==> src/rtl/viterbi_tbu.sv <==
// Traceback unit for a 4-state (K=3) hard-decision Viterbi decoder.
// Optional macro TBU_MINSEL_EN selects the minimum-PM start state; otherwise traceback starts at state 0.
module viterbi_tbu #(
    parameter int TBL      = 15,
    parameter int PM_WIDTH = 8
) (
    input  logic                    clk,
    input  logic                    rst,
    input  logic                    valid_i,
    output logic                    busy_o,
    input  logic [PM_WIDTH-1:0]     pm_current_s0_i,
    input  logic [PM_WIDTH-1:0]     pm_current_s1_i,
    input  logic [PM_WIDTH-1:0]     pm_current_s2_i,
    input  logic [PM_WIDTH-1:0]     pm_current_s3_i,
    input  logic [3:0]              pm_read_data_i,
    output logic [$clog2(TBL)-1:0]  pm_read_addr_o,
    output logic                    data_serial_o,
    output logic                    valid_serial_o
);
    localparam int AW = $clog2(TBL);
    localparam int CW = $clog2(TBL + 1);

    // state | meaning
    // IDLE  | waiting for a warm trigger; read address follows the write pointer
    // READ  | decision address presented to the PMU memory
    // STEP  | decision word valid; move one trellis step back
    // DONE  | decoded bit presented with its strobe
    typedef enum logic [1:0] {IDLE, READ, STEP, DONE} fsm_t;

    fsm_t            fsm_q, fsm_d;
    logic [AW-1:0]   wptr_q;
    logic [AW-1:0]   addr_q;
    logic [AW-1:0]   step_q;
    logic [CW-1:0]   cnt_q;
    logic [1:0]      st_q;
    logic            data_q;
    logic            vout_q;

    logic            warm;
    logic            trigger;
    logic            last_step;
    logic [1:0]      start_st;
    logic [1:0]      st_pred;

    assign warm      = (cnt_q == CW'(TBL));
    assign trigger   = valid_i & warm & (fsm_q == IDLE);
    assign last_step = (step_q == AW'(TBL - 1));
    assign st_pred   = {st_q[0], pm_read_data_i[st_q]};

`ifdef TBU_MINSEL_EN
    logic [PM_WIDTH-1:0] best_pm;

    // Strict less-than keeps the lowest index on ties.
    always_comb begin
        start_st = 2'd0;
        best_pm  = pm_current_s0_i;
        if (pm_current_s1_i < best_pm) begin
            start_st = 2'd1;
            best_pm  = pm_current_s1_i;
        end
        if (pm_current_s2_i < best_pm) begin
            start_st = 2'd2;
            best_pm  = pm_current_s2_i;
        end
        if (pm_current_s3_i < best_pm) begin
            start_st = 2'd3;
            best_pm  = pm_current_s3_i;
        end
    end
`else
    logic pm_unused;

    assign pm_unused = ^{pm_current_s0_i, pm_current_s1_i, pm_current_s2_i, pm_current_s3_i};
    assign start_st  = 2'd0;
`endif

    always_comb begin
        fsm_d = fsm_q;
        case (fsm_q)
            IDLE:    if (trigger) fsm_d = READ;
            READ:    fsm_d = STEP;
            STEP:    fsm_d = last_step ? DONE : READ;
            DONE:    fsm_d = IDLE;
            default: fsm_d = IDLE;
        endcase
    end

    always_ff @(posedge clk or posedge rst) begin
        if (rst) begin
            fsm_q  <= IDLE;
            wptr_q <= '0;
            addr_q <= '0;
            step_q <= '0;
            cnt_q  <= '0;
            st_q   <= 2'd0;
            data_q <= 1'b0;
            vout_q <= 1'b0;
        end else begin
            fsm_q  <= fsm_d;
            vout_q <= 1'b0;
            // Pointer and warm-up counter track the PMU regardless of FSM state.
            if (valid_i) begin
                wptr_q <= (wptr_q == AW'(TBL - 1)) ? '0 : wptr_q + AW'(1);
                if (!warm) cnt_q <= cnt_q + CW'(1);
            end
            case (fsm_q)
                IDLE: begin
                    if (trigger) begin
                        st_q   <= start_st;
                        addr_q <= wptr_q;
                        step_q <= '0;
                    end
                end
                STEP: begin
                    st_q   <= st_pred;
                    addr_q <= (addr_q == '0) ? AW'(TBL - 1) : addr_q - AW'(1);
                    step_q <= step_q + AW'(1);
                    // Register the final state's bit so it is stable during DONE.
                    if (last_step) begin
                        data_q <= st_pred[1];
                        vout_q <= 1'b1;
                    end
                end
                default: ;
            endcase
        end
    end

    assign pm_read_addr_o = (fsm_q == IDLE) ? wptr_q : addr_q;
    assign busy_o         = (fsm_q != IDLE) | trigger;
    assign data_serial_o  = data_q;
    assign valid_serial_o = vout_q;

endmodule

==> config.mk <==
export PLATFORM = asap7
export DESIGN_NAME = viterbi_tbu
export DESIGN_NICKNAME = d
export VERILOG_FILES = /design/src/rtl/viterbi_tbu.sv
export SDC_FILE = /design/constraint.sdc
export NUM_CORES = 1
export LEC_CHECK = 0
export BUFFER_PORTS_ARGS = -buffer_cell BUFx2_ASAP7_75t_R
export CORE_ASPECT_RATIO = 0.6
export CORE_MARGIN = 1.5
export CORE_UTILIZATION = 55
export CORNER = BC
export CTS_CLUSTER_SIZE = 20
export DETAILED_ROUTE_END_ITERATION = 7
export PLACE_DENSITY = 0.88
export SLEW_MARGIN = 15
export SYNTH_ARGS = -nofsm -noshare
export SYNTH_HDL_FRONTEND = slang
export SYNTH_SLANG_ARGS = --single-unit
==> constraint.sdc <==
# times in ps, capacitances in fF
create_clock -name clk -period 320 [get_ports clk]
set_input_delay 96 -clock clk [delete_from_list [all_inputs] [get_ports clk]]
set_output_delay 96 -clock clk [all_outputs]
set_load 1 [all_outputs]
==> asap7_excerpts/config.mk <==
# Some lines of asap7/config.mk
# The design's config.mk overrides what is set with ?=.
export DONT_USE_CELLS          = *x1p*_ASAP7* *xp*_ASAP7*
export DONT_USE_CELLS          += SDF* ICG*
export MIN_ROUTING_LAYER       ?= M2
export MIN_CLK_ROUTING_LAYER   ?= M4
export MAX_ROUTING_LAYER       ?= M7
==> asap7_excerpts/tech.lef <==
# Some lines of asap7/lef/asap7_tech_1x_201209.lef
LAYER M2
  TYPE ROUTING ;
  DIRECTION HORIZONTAL ;
  WIDTH 0.018 ;
  PITCH 0.045 0.036 ;
END M2
LAYER M3
  TYPE ROUTING ;
  DIRECTION VERTICAL ;
  PITCH 0.036 ;
  WIDTH 0.018 ;
END M3
LAYER M4
  TYPE ROUTING ;
  DIRECTION HORIZONTAL ;
  PITCH 0.048 ;
  WIDTH 0.024 ;
END M4
LAYER M5
  TYPE ROUTING ;
  DIRECTION VERTICAL ;
  PITCH 0.048 ;
  WIDTH 0.024 ;
END M5
LAYER M6
  TYPE ROUTING ;
  DIRECTION HORIZONTAL ;
  PITCH 0.064 ;
  WIDTH 0.032 ;
END M6
LAYER M7
  TYPE ROUTING ;
  DIRECTION VERTICAL ;
  PITCH 0.064 ;
  WIDTH 0.032 ;
  TYPE ROUTING ;
  DIRECTION VERTICAL ;
END M7
# Some lines of asap7/lef/asap7sc7p5t_28_R_1x_220121a.lef
SITE asap7sc7p5t
  CLASS CORE ;
  SIZE 0.054 BY 0.270 ;
END asap7sc7p5t
==> asap7_excerpts/setRC.tcl <==
# Some lines of asap7/setRC.tcl
# Resistance in kohm and capacitance in fF, per um of wire. Final timing uses extracted values instead.
set_layer_rc -layer M2 -resistance 4.62311E-02 -capacitance 1.84542E-01
set_layer_rc -layer M3 -resistance 3.63251E-02 -capacitance 1.53955E-01
set_layer_rc -layer M4 -resistance 2.03083E-02 -capacitance 1.89434E-01
set_layer_rc -layer M5 -resistance 1.93005E-02 -capacitance 1.71593E-01
set_layer_rc -layer M6 -resistance 1.18619E-02 -capacitance 1.76146E-01
set_layer_rc -layer M7 -resistance 1.25311E-02 -capacitance 1.47030E-01
set_wire_rc -signal -resistance 3.23151E-02 -capacitance 1.73323E-01
set_wire_rc -clock -resistance 5.13971E-02 -capacitance 1.44549E-01
==> asap7_excerpts/cells.lib <==
/* An excerpt, not the whole library; the values are those that the flow read. It holds, for a
   selection of cell families, the type with the most instances after synthesis of run 1. Some cells
   of the worst setup path after layout of run 1 are included. Some of that path's arcs have their
   delay table, in full. Of an arc's conditions, only those that set its delay on the path are kept.
   All files have the units and conditions of the first. Other cells, attributes and tables are
   omitted. */
/* asap7/lib/NLDM/asap7sc7p5t_AO_RVT_FF_nldm_211120.lib.gz */
library (asap7sc7p5t_AO_RVT_FF_nldm_211120) {
  delay_model : table_lookup;
  capacitive_load_unit (1,ff);
  leakage_power_unit : "1pW";
  time_unit : "1ps";
  voltage_unit : "1V";
  input_threshold_pct_fall : 50;
  input_threshold_pct_rise : 50;
  nom_temperature : 0;
  nom_voltage : 0.77;
  output_threshold_pct_fall : 50;
  output_threshold_pct_rise : 50;
  slew_lower_threshold_pct_fall : 10;
  slew_lower_threshold_pct_rise : 10;
  slew_upper_threshold_pct_fall : 90;
  slew_upper_threshold_pct_rise : 90;
  operating_conditions (PVT_0P77V_0C) {
    process : 1;
    temperature : 0;
    voltage : 0.77;
  }
  cell (AO21x1_ASAP7_75t_R) {
    area : 0.08748;
    leakage_power () {
      value : 82.0151;
    }
    pin (Y) {
      direction : output;
      function : "(A1 * A2) + (B)";
      max_capacitance : 46.08;
    }
    pin (A1) {
      direction : input;
      capacitance : 0.620008;
    }
    pin (A2) {
      direction : input;
      capacitance : 0.634173;
    }
    pin (B) {
      direction : input;
      capacitance : 0.634463;
    }
  }
}
/* asap7/lib/NLDM/asap7sc7p5t_INVBUF_RVT_FF_nldm_220122.lib.gz */
library (asap7sc7p5t_INVBUF_RVT_FF_nldm_211120) {
  cell (INVx1_ASAP7_75t_R) {
    area : 0.04374;
    leakage_power () {
      value : 32.6162;
    }
    pin (Y) {
      direction : output;
      function : "!A";
      max_capacitance : 46.08;
    }
    pin (A) {
      direction : input;
      capacitance : 0.683716;
    }
  }
}
/* asap7/lib/NLDM/asap7sc7p5t_OA_RVT_FF_nldm_211120.lib.gz */
library (asap7sc7p5t_OA_RVT_FF_nldm_211120) {
  lu_table_template (delay_template_7x7_x1) {
    variable_1 : input_net_transition;
    variable_2 : total_output_net_capacitance;
  }
  cell (OA21x2_ASAP7_75t_R) {
    area : 0.10206;
    leakage_power () {
      value : 118.393;
    }
    pin (Y) {
      direction : output;
      function : "(A1 * B) + (A2 * B)";
      max_capacitance : 92.16;
      timing () {
        related_pin : "B";
        timing_sense : positive_unate;
        timing_type : combinational;
        when : "(A1 * A2)";
        cell_fall (delay_template_7x7_x1) {
          index_1 ("5, 10, 20, 40, 80, 160, 320");
          index_2 ("1.44, 2.88, 5.76, 11.52, 23.04, 46.08, 92.16");
          values ( \
            "12.4677, 14.5516, 18.2006, 25.0519, 38.4863, 65.2578, 118.72", \
            "14.1352, 16.1933, 19.8461, 26.6951, 40.1495, 66.942, 120.383", \
            "17.1927, 19.2881, 22.9558, 29.818, 43.2566, 70.0209, 123.483", \
            "21.7549, 23.9414, 27.7033, 34.6294, 48.0322, 74.7743, 128.237", \
            "28.1035, 30.4625, 34.3515, 41.3422, 54.7656, 81.5446, 135.04", \
            "36.816, 39.4501, 43.5654, 50.6303, 64.0401, 90.7739, 144.264", \
            "49.3379, 52.345, 56.8778, 64.3144, 77.808, 104.664, 157.966" \
          );
        }
      }
    }
    pin (A1) {
      direction : input;
      capacitance : 0.618357;
    }
    pin (A2) {
      direction : input;
      capacitance : 0.64849;
    }
    pin (B) {
      direction : input;
      capacitance : 0.636321;
    }
  }
}
/* asap7/lib/NLDM/asap7sc7p5t_SEQ_RVT_FF_nldm_220123.lib */
library (asap7sc7p5t_SEQ_RVT_FF_nldm_220123) {
  lu_table_template (delay_template_7x7) {
    variable_1 : input_net_transition;
    variable_2 : total_output_net_capacitance;
  }
  cell (DFFASRHQNx1_ASAP7_75t_R) {
    area : 0.37908;
    leakage_power () {
      value : 190.671;
    }
    pin (QN) {
      direction : output;
      function : "IQN";
      max_capacitance : 46.08;
      timing () {
        related_pin : "CLK";
        timing_sense : non_unate;
        timing_type : rising_edge;
        cell_fall (delay_template_7x7) {
          index_1 ("5, 10, 20, 40, 80, 160, 320");
          index_2 ("0.72, 1.44, 2.88, 5.76, 11.52, 23.04, 46.08");
          values ( \
            "36.5224, 40.4407, 46.7566, 56.3899, 71.9257, 99.6584, 153.253", \
            "38.0546, 41.9779, 48.2945, 57.9249, 73.4601, 101.169, 154.744", \
            "40.8568, 44.7739, 51.0991, 60.73, 76.2625, 103.966, 157.508", \
            "45.0069, 48.9207, 55.2367, 64.8754, 80.4174, 108.155, 161.747", \
            "50.5199, 54.4289, 60.7485, 70.3828, 85.9414, 113.695, 167.257", \
            "57.7569, 61.6462, 67.9493, 77.5765, 93.1119, 120.851, 174.49", \
            "66.8251, 70.6945, 76.9778, 86.5942, 102.135, 129.85, 183.41" \
          );
        }
      }
    }
    pin (CLK) {
      direction : input;
      capacitance : 0.503152;
    }
    pin (D) {
      direction : input;
      capacitance : 0.623429;
    }
    pin (RESETN) {
      direction : input;
      capacitance : 0.802909;
    }
    pin (SETN) {
      direction : input;
      capacitance : 1.16446;
    }
    ff (IQN,IQNN) {
      clear : "!SETN";
      clocked_on : "CLK";
      next_state : "!D";
      preset : "!RESETN";
    }
  }
}
# Use of the excerpt's cells after synthesis of run 1
synth_cell_usage:
  columns: ["cell_type", "count", "area_um2"]
  rows:
  - ["DFFASRHQNx1", 22, 8.340]
  - ["INVx1", 20, 0.875]
  - ["AO21x1", 12, 1.050]
  - ["OA21x2", 9, 0.919]
  - ["other types (23)", 65, 6.226]
  - ["total", 128, 17.409]

# Slew, load and delay along the final worst setup path of run 1
# Loads are pin plus wire capacitance. Wire resistance can move a delay away from a plain table lookup.
layout_launch:
  kind: "flip-flop to output port"
  launch_clock_arrival_ps: 35.8
layout_arcs:
  columns: ["cell_type", "arc", "edge_in_out", "input_wire_delay_ps", "input_slew_ps", "output_load_fF", "arc_delay_ps", "t_out_ps"]
  rows:
  - ["DFFASRHQNx1", "CLK -> QN", "rise -> fall", 0.0, 30.3, 11.75, 78.0, 113.8]
  - ["NAND2x2", "B -> Y", "fall -> rise", 0.5, 71.7, 8.47, 34.1, 148.4]
  - ["NAND2x1", "B -> Y", "rise -> fall", 0.3, 44.0, 0.89, 10.0, 158.7]
  - ["OA21x2", "B -> Y", "fall -> fall", 0.1, 13.6, 0.69, 14.1, 172.9]
  - ["BUFx2", "A -> Y", "fall -> fall", 0.1, 7.2, 1.17, 13.7, 186.7]
layout_path_end:
  arrival_time_ps: 186.8
  t_required_ps: 224.0
  slack_ps: 37.2

==> metrics.yaml, run 1 <==
global_routing:
  grt_overflow: 0
  grt_pass1_vias: 1125
  grt_pass1_wl_um: 520
  track_usage_pct: 5.348
  grt_start_max_net_pins: 23
drt:
  dr_total_vias: 1292
  wl_per_cell_um: 1.585
  drtIter0Drc: 23
  dr.pass1.iters: 2
  antenna_left: 0
  via_per_inst: 6.694
  wl_um: 306
  drt_drc_violations_left: 0
final_layout:
  areaGrowthSynthToFinish_pct: 16.08
  layout.nets: 203
  layout-drive-gt1-share_pct: 25.15
  final_cells: 193
  final_cell_mix: "22 x DFFASRHQNx1, 22 x TIEHIx1, 20 x INVx1, 16 x BUFx2, 12 x AO21x1"
  antenna_cells: 0
  finish.utilization_pct: 68.96
sta:
  setup_slack_ps: 37.23
  tightest_slew_ps: 135.5
  setup_viol: 0
  fin_crit_ps: 282.8
  tns_ps: 0
  min_period_over_period_pct: 88.37
  slew_headroom_pct: 57.67
  hold_viol: 0
  fmax_mhz: 3536
  grt_setup_unrepaired: "false"
  final-max-slew-violation-count: 0
  finalClockSkew_ps: 5.177
floorplanning:
  dieArea_um2: 75.52
  die_x_um: 10.26
  start_util_pct: 59.40
  die_h_um: 7.358
  rows: 15
  coreArea_um2: 29.31
  ioPinCount: 46
logic_synthesis:
  yosysWarnings: 1
  netlist_area_um2: 17.41
  syn_inst: 128
  ys_seq_elements: 22
  synth-async-reset-ratio_pct: 100.0
  synthFlopType: "DFFASRHQNx1"
  syn_avg_cell_area_um2: 0.1360
  post_synth_num_cell_types: 27
  seq_area_frac_synth_pct: 47.91
min_path:
  hp-start: "cnt_q[3]"
  hold_depth: 1
  hold_path.class: "flip-flop to flip-flop"
  whs_endpoint: "cnt_q[3]"
clocking:
  htree_levels: 1
  insertion_delay_ps: 37
  cts_made_buffers: 3
  cts.sink_count: 22
  cts_resized: 0
  ctsLongestPathBuffers: 2
  cts_hold_buf: 0
  postCtsSetupBuffers: 0
  tritoncts: "built"
  clk_pin_slew_worst_paths_ps: 30
  clockRootBuffer: "BUFx2"
critical_path:
  crit_type: "flip-flop to primary output"
  ff2ff_setup_slack_ps: 121
  r2r_cells: 4
  cp.arrival_ps: 187
  cp_data_required_time_ps: 224
  worstPathMaxFanout: 11
  cp-end-kind: "primary output"
  setup.worst_path.start_class: "flip-flop"
  r2r_end: "addr_q[3]"
  reg2reg_from: "fsm_q[0]"
pwr:
  leakagePower_nw: 9.230
  powerDensity_nw_per_um2: 26210
  seq_power_share_pct: 41.3
  pwr-share-comb_pct: 49.6
  p_int_mw: 0.3038
  p_sw_share_pct: 42.63
  ir_worst_vdd_mv: 5.203
  p_clk_share_pct: 9.1
  p_switching_mw: 0.2258
  power_mw: 0.5296
placement:
  placed_cells: 189
  gp_congestion: 0.5103
  io_buffers: 13
  place_hpwl_um: 238.7
  place_ws_ps: 50.11
status:
  status: "finished, final reports clean"
run:
  maxCapViolations: 0
## final cells by class
cell class / count / area [um^2]
inverter: 23 / 1.064
fill: 148 / 9.098
clock buffer: 3 / 0.2187
tap: 30 / 0.8748
multi-input combinational: 79 / 7.727
sequential: 22 / 8.340
tie: 22 / 0.9623
clock inverter: 1 / 0.07290
timing repair buffer: 13 / 0.9477
## Yosys cell counts (all sizes together) (3+ instances only)
master     number  area (um^2)
OR4             3       0.3062
INV            23        1.064
NOR2            4       0.3499
OA211           3       0.3499
AND3            9       0.7873
DFFASRHQN      22        8.340
BUF             3       0.2333
OAI21           5       0.5832
AND2            5       0.4374
OA21            9       0.9185
AO21           13        1.152
AOI21           4       0.4666
NAND2          10       0.9331
OR3             6       0.5395
AO32            3       0.3499
## cell families (layout without fill, tap and decap cells)
family / count (synthesis) / count (layout) / synth area share (%)
DFF: 22 / 22 / 47.91
and+or+nand+nor: 41 / 41 / 21.69
buffers and inverters: 26 / 40 / 7.454
AOI/OAI and AO/OA: 38 / 38 / 22.70
other: 1 / 22 / 0.2513
## per-stage QoR
step           area, um^2  hold slack, ps
6_report            20.21           41.58
5_1_grt             20.21           43.70
4_1_cts             20.21           41.90
3_5_place_dp        19.92           41.94
3_3_place_gp        19.92           40.92
2_1_floorplan       18.33           39.57
## per-layer routing
layer | part of all wire, % | vias up | routed length [um] | track usage [%]
M1 | - | 481 | - | -
M2 | 37 | 690 | 113 | 12.26
M3 | 45 | 112 | 137 | 10.20
M4 | 16 | 9 | 49 | 2.398
M5 | 1.6 | 0 | 5 | 1.064
M6 | 0 | 0 | 0 | 0
M7 | 0 | - | 0 | 0
## worst max-delay path by stage
stage               startpoint                end  cells after the start
floorplan              valid_i             busy_o                      3
global placement       valid_i             busy_o                      5
detailed placement     valid_i             busy_o                      5
CTS                   fsm_q[0]  pm_read_addr_o[1]                      4
global route          fsm_q[0]  pm_read_addr_o[1]                      4
finish                fsm_q[0]  pm_read_addr_o[1]                      4
## registers in the layout, summed over array words and instances (netlist names)
signal	count
valid_serial_o	1
cnt_q	4
step_q	4
wptr_q	4
data_serial_o	1
addr_q	4
st_q	2
fsm_q	2
## power by group through the flow
stage / sequential (mW) / combinational (mW) / clock (mW)
2_1_floorplan: 0.195 / 0.243 / 0
4_1_cts: 0.217 / 0.263 / 0.0483
3_5_place_dp: 0.220 / 0.262 / 0
3_3_place_gp: 0.218 / 0.258 / 0
5_1_grt: 0.222 / 0.276 / 0.0507
6_report: 0.219 / 0.263 / 0.0481
## critical path, stage by stage (launching register included)
cell	delay, ps
DFFASRHQNx1	78
NAND2x2	34
NAND2x1	10
OA21x2	14
BUFx2	14
(Power assumes the default switching activity.)
==> inputs of run 2 (changes only) <==
- ABC_AREA: not set -> 1
- CORE_UTILIZATION: 55 -> 56
==> run 2 against run 1 <==
  * Clock-buffer cell count grew 1
  * Combinational power grew 37%
  * Final cell count grew 6.7%
  * Synthesized cell count grew 9.4%
  * Register-to-register slack gained 21 ps
  * Largest power group unchanged
==> metrics.yaml, run 2 <==
final_layout:
  areaGrowthSynthToFinish_pct: 14.24
  multiInputGateArea_um2: 9.258
  final_cell_area_um2: 21.99
  antenna_cells: 0
  seqCellArea_um2: 8.340
  num-fill-cells: 176
  final_cell_mix: "22 x DFFASRHQNx1, 22 x TIEHIx1, 21 x INVx1, 18 x NAND2x1, 16 x BUFx2"
  layout-drive-gt1-share_pct: 22.99
  layout.nets: 214
placement:
  gp_congestion: 0.5243
  dpl_cell_area_um2: 21.59
  io_buffers: 13
  place_hpwl_um: 248.3
  place_ws_ps: 45.31
logic_synthesis:
  post_synth_num_cell_types: 28
  syn_avg_cell_area_um2: 0.1375
  syn_inst: 140
  ys_top_cells_by_count: "22 x DFFASRHQNx1, 21 x INVx1, 18 x NAND2x1"
  yosysTopAreaCell: "DFFASRHQNx1"
  netlist_area_um2: 19.25
  yosysWarnings: 1
  synth-async-reset-ratio_pct: 100.0
  synthFlopType: "DFFASRHQNx1"
  seq_area_frac_synth_pct: 43.33
  synth_top_cells_by_area: "DFFASRHQNx1 43%, NAND2x1 8.2%, NOR2x1 6.8%, OAI21x1 5.5%, INVx1 4.8%"
  ys_seq_elements: 22
  synth_top_area_share_pct: 43.33
  yosys.cell_count.top_type: "DFFASRHQNx1"
sta:
  final-max-slew-violation-count: 0
  slew_headroom_pct: 57.39
  setup_slack_ps: 26.82
  hold_viol: 0
  setup_viol: 0
  finalClockSkew_ps: 3.307
  min_period_over_period_pct: 91.62
  tightest_slew_ps: 136.4
  fin_crit_ps: 293.2
  fmax_mhz: 3411
  tns_ps: 0
  grt_setup_unrepaired: "false"
floorplanning:
  start_util_pct: 59.35
  die_h_um: 7.541
  rows: 16
  die_x_um: 10.57
  dieArea_um2: 79.69
  coreArea_um2: 32.43
  ioPinCount: 46
global_routing:
  track_usage_pct: 5.356
  grt_overflow: 0
  grt_start_max_net_pins: 23
  grt_pass1_wl_um: 561
  grt_pass1_vias: 1232
drt:
  drt-m2-wl_um: 115
  antenna_left: 0
  dr_total_vias: 1240
  dr.pass1.iters: 2
  drtIter0Drc: 21
  wl_m4_um: 42
  dr_wl_m3_um: 144
  via_per_inst: 6.019
  drt_drc_violations_left: 0
  wl_um: 309
  wl_per_cell_um: 1.500
clocking:
  cts_made_buffers: 3
  postCtsSetupBuffers: 0
  htree_levels: 1
  insertion_delay_ps: 35
  clk_pin_slew_worst_paths_ps: 27
  tritoncts: "built"
  ctsLongestPathBuffers: 2
  cts_hold_buf: 0
  cts.sink_count: 22
  cts_resized: 0
  clockRootBuffer: "BUFx2"
min_path:
  hold_path.class: "flip-flop to flip-flop"
  hold_depth: 1
  whs_endpoint: "step_q[3]"
  hp-start: "step_q[3]"
critical_path:
  cp.depth: 5
  path_delay_family: "flip-flops"
  cp-end-kind: "primary output"
  ff2ff_setup_slack_ps: 142
  worstPathMaxFanout: 8
  crit_type: "flip-flop to primary output"
  setup.worst_path.start_class: "flip-flop"
  crit_slowest_cell: "DFFASRHQNx1"
  cp_data_required_time_ps: 224
  crit_buf_inv: 2
  reg2reg_from: "cnt_q[1]"
  r2r_cells: 5
  r2r_end: "addr_q[1]"
  cp.arrival_ps: 197
  path_cells: "AND2x4 -> INVx1 -> NOR2x1 -> AO21x1 -> BUFx2"
  slowest_delay_ps: 70
status:
  status: "finished, final reports clean"
pwr:
  leakagePower_nw: 10.43
  powerDensity_nw_per_um2: 29020
  ir_worst_vdd_mv: 6.885
run:
  maxCapViolations: 0
[run 2: cell count changes after synthesis, sizes merged, moves of 3 or more]
cell / change
NOR2: +12
NAND2: +10
OR3: -6
AND3: -5
OA21: -4
OAI21: +4
AO32: -3
OA211: -3
XOR2: +3
[run 2: power breakdown]
part           internal (mW)  leakage (nW)  switching, mW  total, mW
Clock                 0.0268         0.283         0.0305     0.0573
Combinational          0.163          7.63          0.197      0.360
Sequential             0.163          2.52         0.0578      0.221
Total                  0.353          10.4          0.285      0.638
[run 2: cell type report]
cell class,instances,area share [%]
clock buffers,4,1.790
multi-input cells,89,42.11
well taps,32,4.244
flip-flops and latches,22,37.93
tie cells,22,4.377
repair buffers,13,4.310
inverters,24,5.239
[run 2: how the worst max path moves through the flow]
stage,startpoint,end,slack (ps)
3_5_place_dp,valid_i,busy_o,45
6_report,fsm_q[0],pm_read_addr_o[3],27
5_1_grt,fsm_q[0],pm_read_addr_o[3],19
4_1_cts,fsm_q[0],pm_read_addr_o[3],26
3_3_place_gp,valid_i,busy_o,46
2_1_floorplan,valid_i,busy_o,77
[run 2: per-stage QoR]
step | utilization (%) | power, mW | hold WS, ps | cells
2_1_floorplan | - | 0.5415 | 36.19 | 161
3_3_place_gp | 66.59 | 0.5764 | 37.57 | 202
3_5_place_dp | 66.59 | 0.5841 | 38.40 | 202
4_1_cts | 67.81 | 0.6406 | 38.75 | 206
5_1_grt | 67.81 | 0.6642 | 40.06 | 206
6_report | 67.81 | 0.6381 | 38.52 | 206
[run 2: cells by family after synthesis]
group | after synthesis | share of synthesized area, %
AOI/OAI and AO/OA | 34 | 19.02
xor gates and xnor gates | 5 | 4.167
buffers and inverters | 28 | 8.333
DFF | 22 | 43.33
other | 1 | 0.2273
and+or+nand+nor | 50 | 24.92
[run 2: metal layers]
metal  vias up  global-route usage (%)  part of all wire, %
M3          86                   10.07                   47
M4          14                   2.440                   14
M6           0                       0                    0
M7           -                       0                    0
M2         655                   12.44                   37
M5           0                   1.215                  1.9
M1         485                       -                    -
[run 2: worst reg2reg max path: cells and delay by family (launching register included)]
family             cells  stage delay, ps
and+or+nand+nor        3              62
DFF                    1              54
AOI/OAI and AO/OA      2              48
==> inputs of run 3 (changes only) <==
- CELL_PAD_IN_SITES_DETAIL_PLACEMENT: not set -> 1
- CELL_PAD_IN_SITES_GLOBAL_PLACEMENT: not set -> 1
- CORE_UTILIZATION: 56 -> 43
- PLACE_DENSITY: 0.88 -> 0.87
- SETUP_SLACK_MARGIN: not set -> 30.0
==> run 3 against run 2 <==
  * Flip-flop and latch count did not move
  * Via count rose by 3.4%
  * Die area rose by 19%
  * Register-to-register slack barely moved
  * Global-route usage fell by 0.49 points
  * Clock skew rose by 0.28 ps
  * Utilization fell by 14 points
  * Maximum frequency rose by 5.2%
  * Sequential share of layout area fell by 0.64 points
  * Clock-buffer cell count did not move
==> metrics.yaml, run 3 (same netlist as run 2, synthesis figures left out) <==
status:
  status: "finished, final reports clean"
floorplanning:
  dieArea_um2: 95.21
  coreArea_um2: 41.73
  rows: 18
  die_h_um: 8.182
  die_x_um: 11.64
  start_util_pct: 46.12
  ioPinCount: 46
drt:
  wl_um: 353
  wl_per_cell_um: 1.657
  drt_drc_violations_left: 0
  drtIter0Drc: 19
  dr_wl_m3_um: 165
  wl_m4_um: 35
  dr.pass1.iters: 2
  antenna_left: 0
  drt-m2-wl_um: 148
  dr_total_vias: 1282
  via_per_inst: 6.019
pwr:
  p_switching_mw: 0.2910
  p_int_mw: 0.3602
  p_sw_share_pct: 44.69
  leakagePower_nw: 10.72
  ir_worst_vdd_mv: 5.303
  power_mw: 0.6512
  seq_power_share_pct: 32.9
  pwr-share-comb_pct: 57.9
  powerDensity_nw_per_um2: 29120
  p_clk_share_pct: 9.2
critical_path:
  cp.arrival_ps: 183
  slowest_delay_ps: 42
  worstPathMaxFanout: 8
  reg2reg_from: "cnt_q[1]"
  ff2ff_setup_slack_ps: 142
  setup.worst_path.start_class: "flip-flop"
  crit_type: "flip-flop to primary output"
  path_cells: "BUFx3 -> AND2x4 -> INVx1 -> NOR2x1 -> AO21x1 -> BUFx2"
  crit_buf_inv: 3
  r2r_end: "addr_q[2]"
  r2r_cells: 5
  crit_slowest_cell: "DFFASRHQNx1"
  path_delay_family: "buffers and inverters"
  cp-end-kind: "primary output"
  cp_data_required_time_ps: 224
clocking:
  clk_pin_slew_worst_paths_ps: 27
  cts_resized: 0
  cts_made_buffers: 3
  tritoncts: "built"
  cts_hold_buf: 0
  htree_levels: 1
  clockRootBuffer: "BUFx2"
  insertion_delay_ps: 37
  ctsLongestPathBuffers: 2
  cts.sink_count: 22
global_routing:
  track_usage_pct: 4.869
  grt_pass1_wl_um: 605
  grt_start_max_net_pins: 23
  grt_pass1_vias: 1281
  grt_overflow: 0
placement:
  io_buffers: 13
  place_hpwl_um: 273.6
  gp_congestion: 0.5383
  placed_cells: 207
  dpl_cell_area_um2: 21.80
final_layout:
  layout-drive-gt1-share_pct: 24.29
  layout.nets: 217
  final_cells: 213
  final_cell_mix: "22 x DFFASRHQNx1, 22 x TIEHIx1, 21 x INVx1, 18 x NAND2x1, 16 x BUFx2"
  final_cell_area_um2: 22.37
  antenna_cells: 0
  areaGrowthSynthToFinish_pct: 16.21
sta:
  hold_viol: 0
  grt_setup_unrepaired: "false"
  slew_headroom_pct: 55.94
  setup_viol: 0
  fin_crit_ps: 278.6
  finalClockSkew_ps: 3.591
  final-max-slew-violation-count: 0
  tns_ps: 0
  min_period_over_period_pct: 87.06
  fmax_mhz: 3589
  tightest_slew_ps: 141.0
min_path:
  hold_path.class: "flip-flop to flip-flop"
  whs_endpoint: "step_q[3]"
  hp-start: "step_q[3]"
  hold_depth: 1
run:
  maxCapViolations: 0
[run 3: worst max-delay path by stage]
stage	startpoint	end	slack, ps	cells past startpoint
detailed placement	valid_i	busy_o	43	4
global route	fsm_q[0]	pm_read_addr_o[3]	33	6
CTS	fsm_q[1]	pm_read_addr_o[3]	35	5
global placement	valid_i	busy_o	44	4
finish	fsm_q[0]	pm_read_addr_o[3]	41	6
floorplan	valid_i	busy_o	77	3
[run 3: through the flow]
step | util [%] | setup slack [ps] | hold WS [ps]
CTS | 53.18 | 34.88 | 38.34
global placement | 52.24 | 44.20 | 37.13
finish | 53.60 | 41.39 | 38.02
floorplan | - | 77.01 | 36.19
detailed placement | 52.24 | 43.18 | 38.17
global route | 53.60 | 33.41 | 38.60
[run 3: repair_timing]
action,CTS,global route
setup endpoints to repair,0,1
setup buffers,0,2
hold endpoints to repair,0,0
[run 3: cell type report]
class | count | area, um^2
clock buffer | 4 | 0.3937
timing repair buffer | 16 | 1.210
multi-input combinational | 89 | 9.258
fill | 308 | 19.36
inverter | 24 | 1.152
tie | 22 | 0.9623
tap | 36 | 1.050
sequential | 22 | 8.340
[run 3: power by group through the flow]
stage | sequential [mW] | combinational (mW) | clock [mW]
2_1_floorplan | 0.209 | 0.333 | 0
3_3_place_gp | 0.217 | 0.363 | 0
3_5_place_dp | 0.219 | 0.370 | 0
4_1_cts | 0.216 | 0.372 | 0.0605
5_1_grt | 0.217 | 0.398 | 0.0632
6_report | 0.214 | 0.377 | 0.0599
[run 3: routing by layer]
layer  track usage, %  up-vias  part of all wire [%]
M7                  0        -                     0
M6                  0        0                     0
M5             0.8814        0                   1.1
M4              2.344        7                   9.9
M3              9.118       59                    47
M2              11.44      725                    42
M1                  -      491                     -
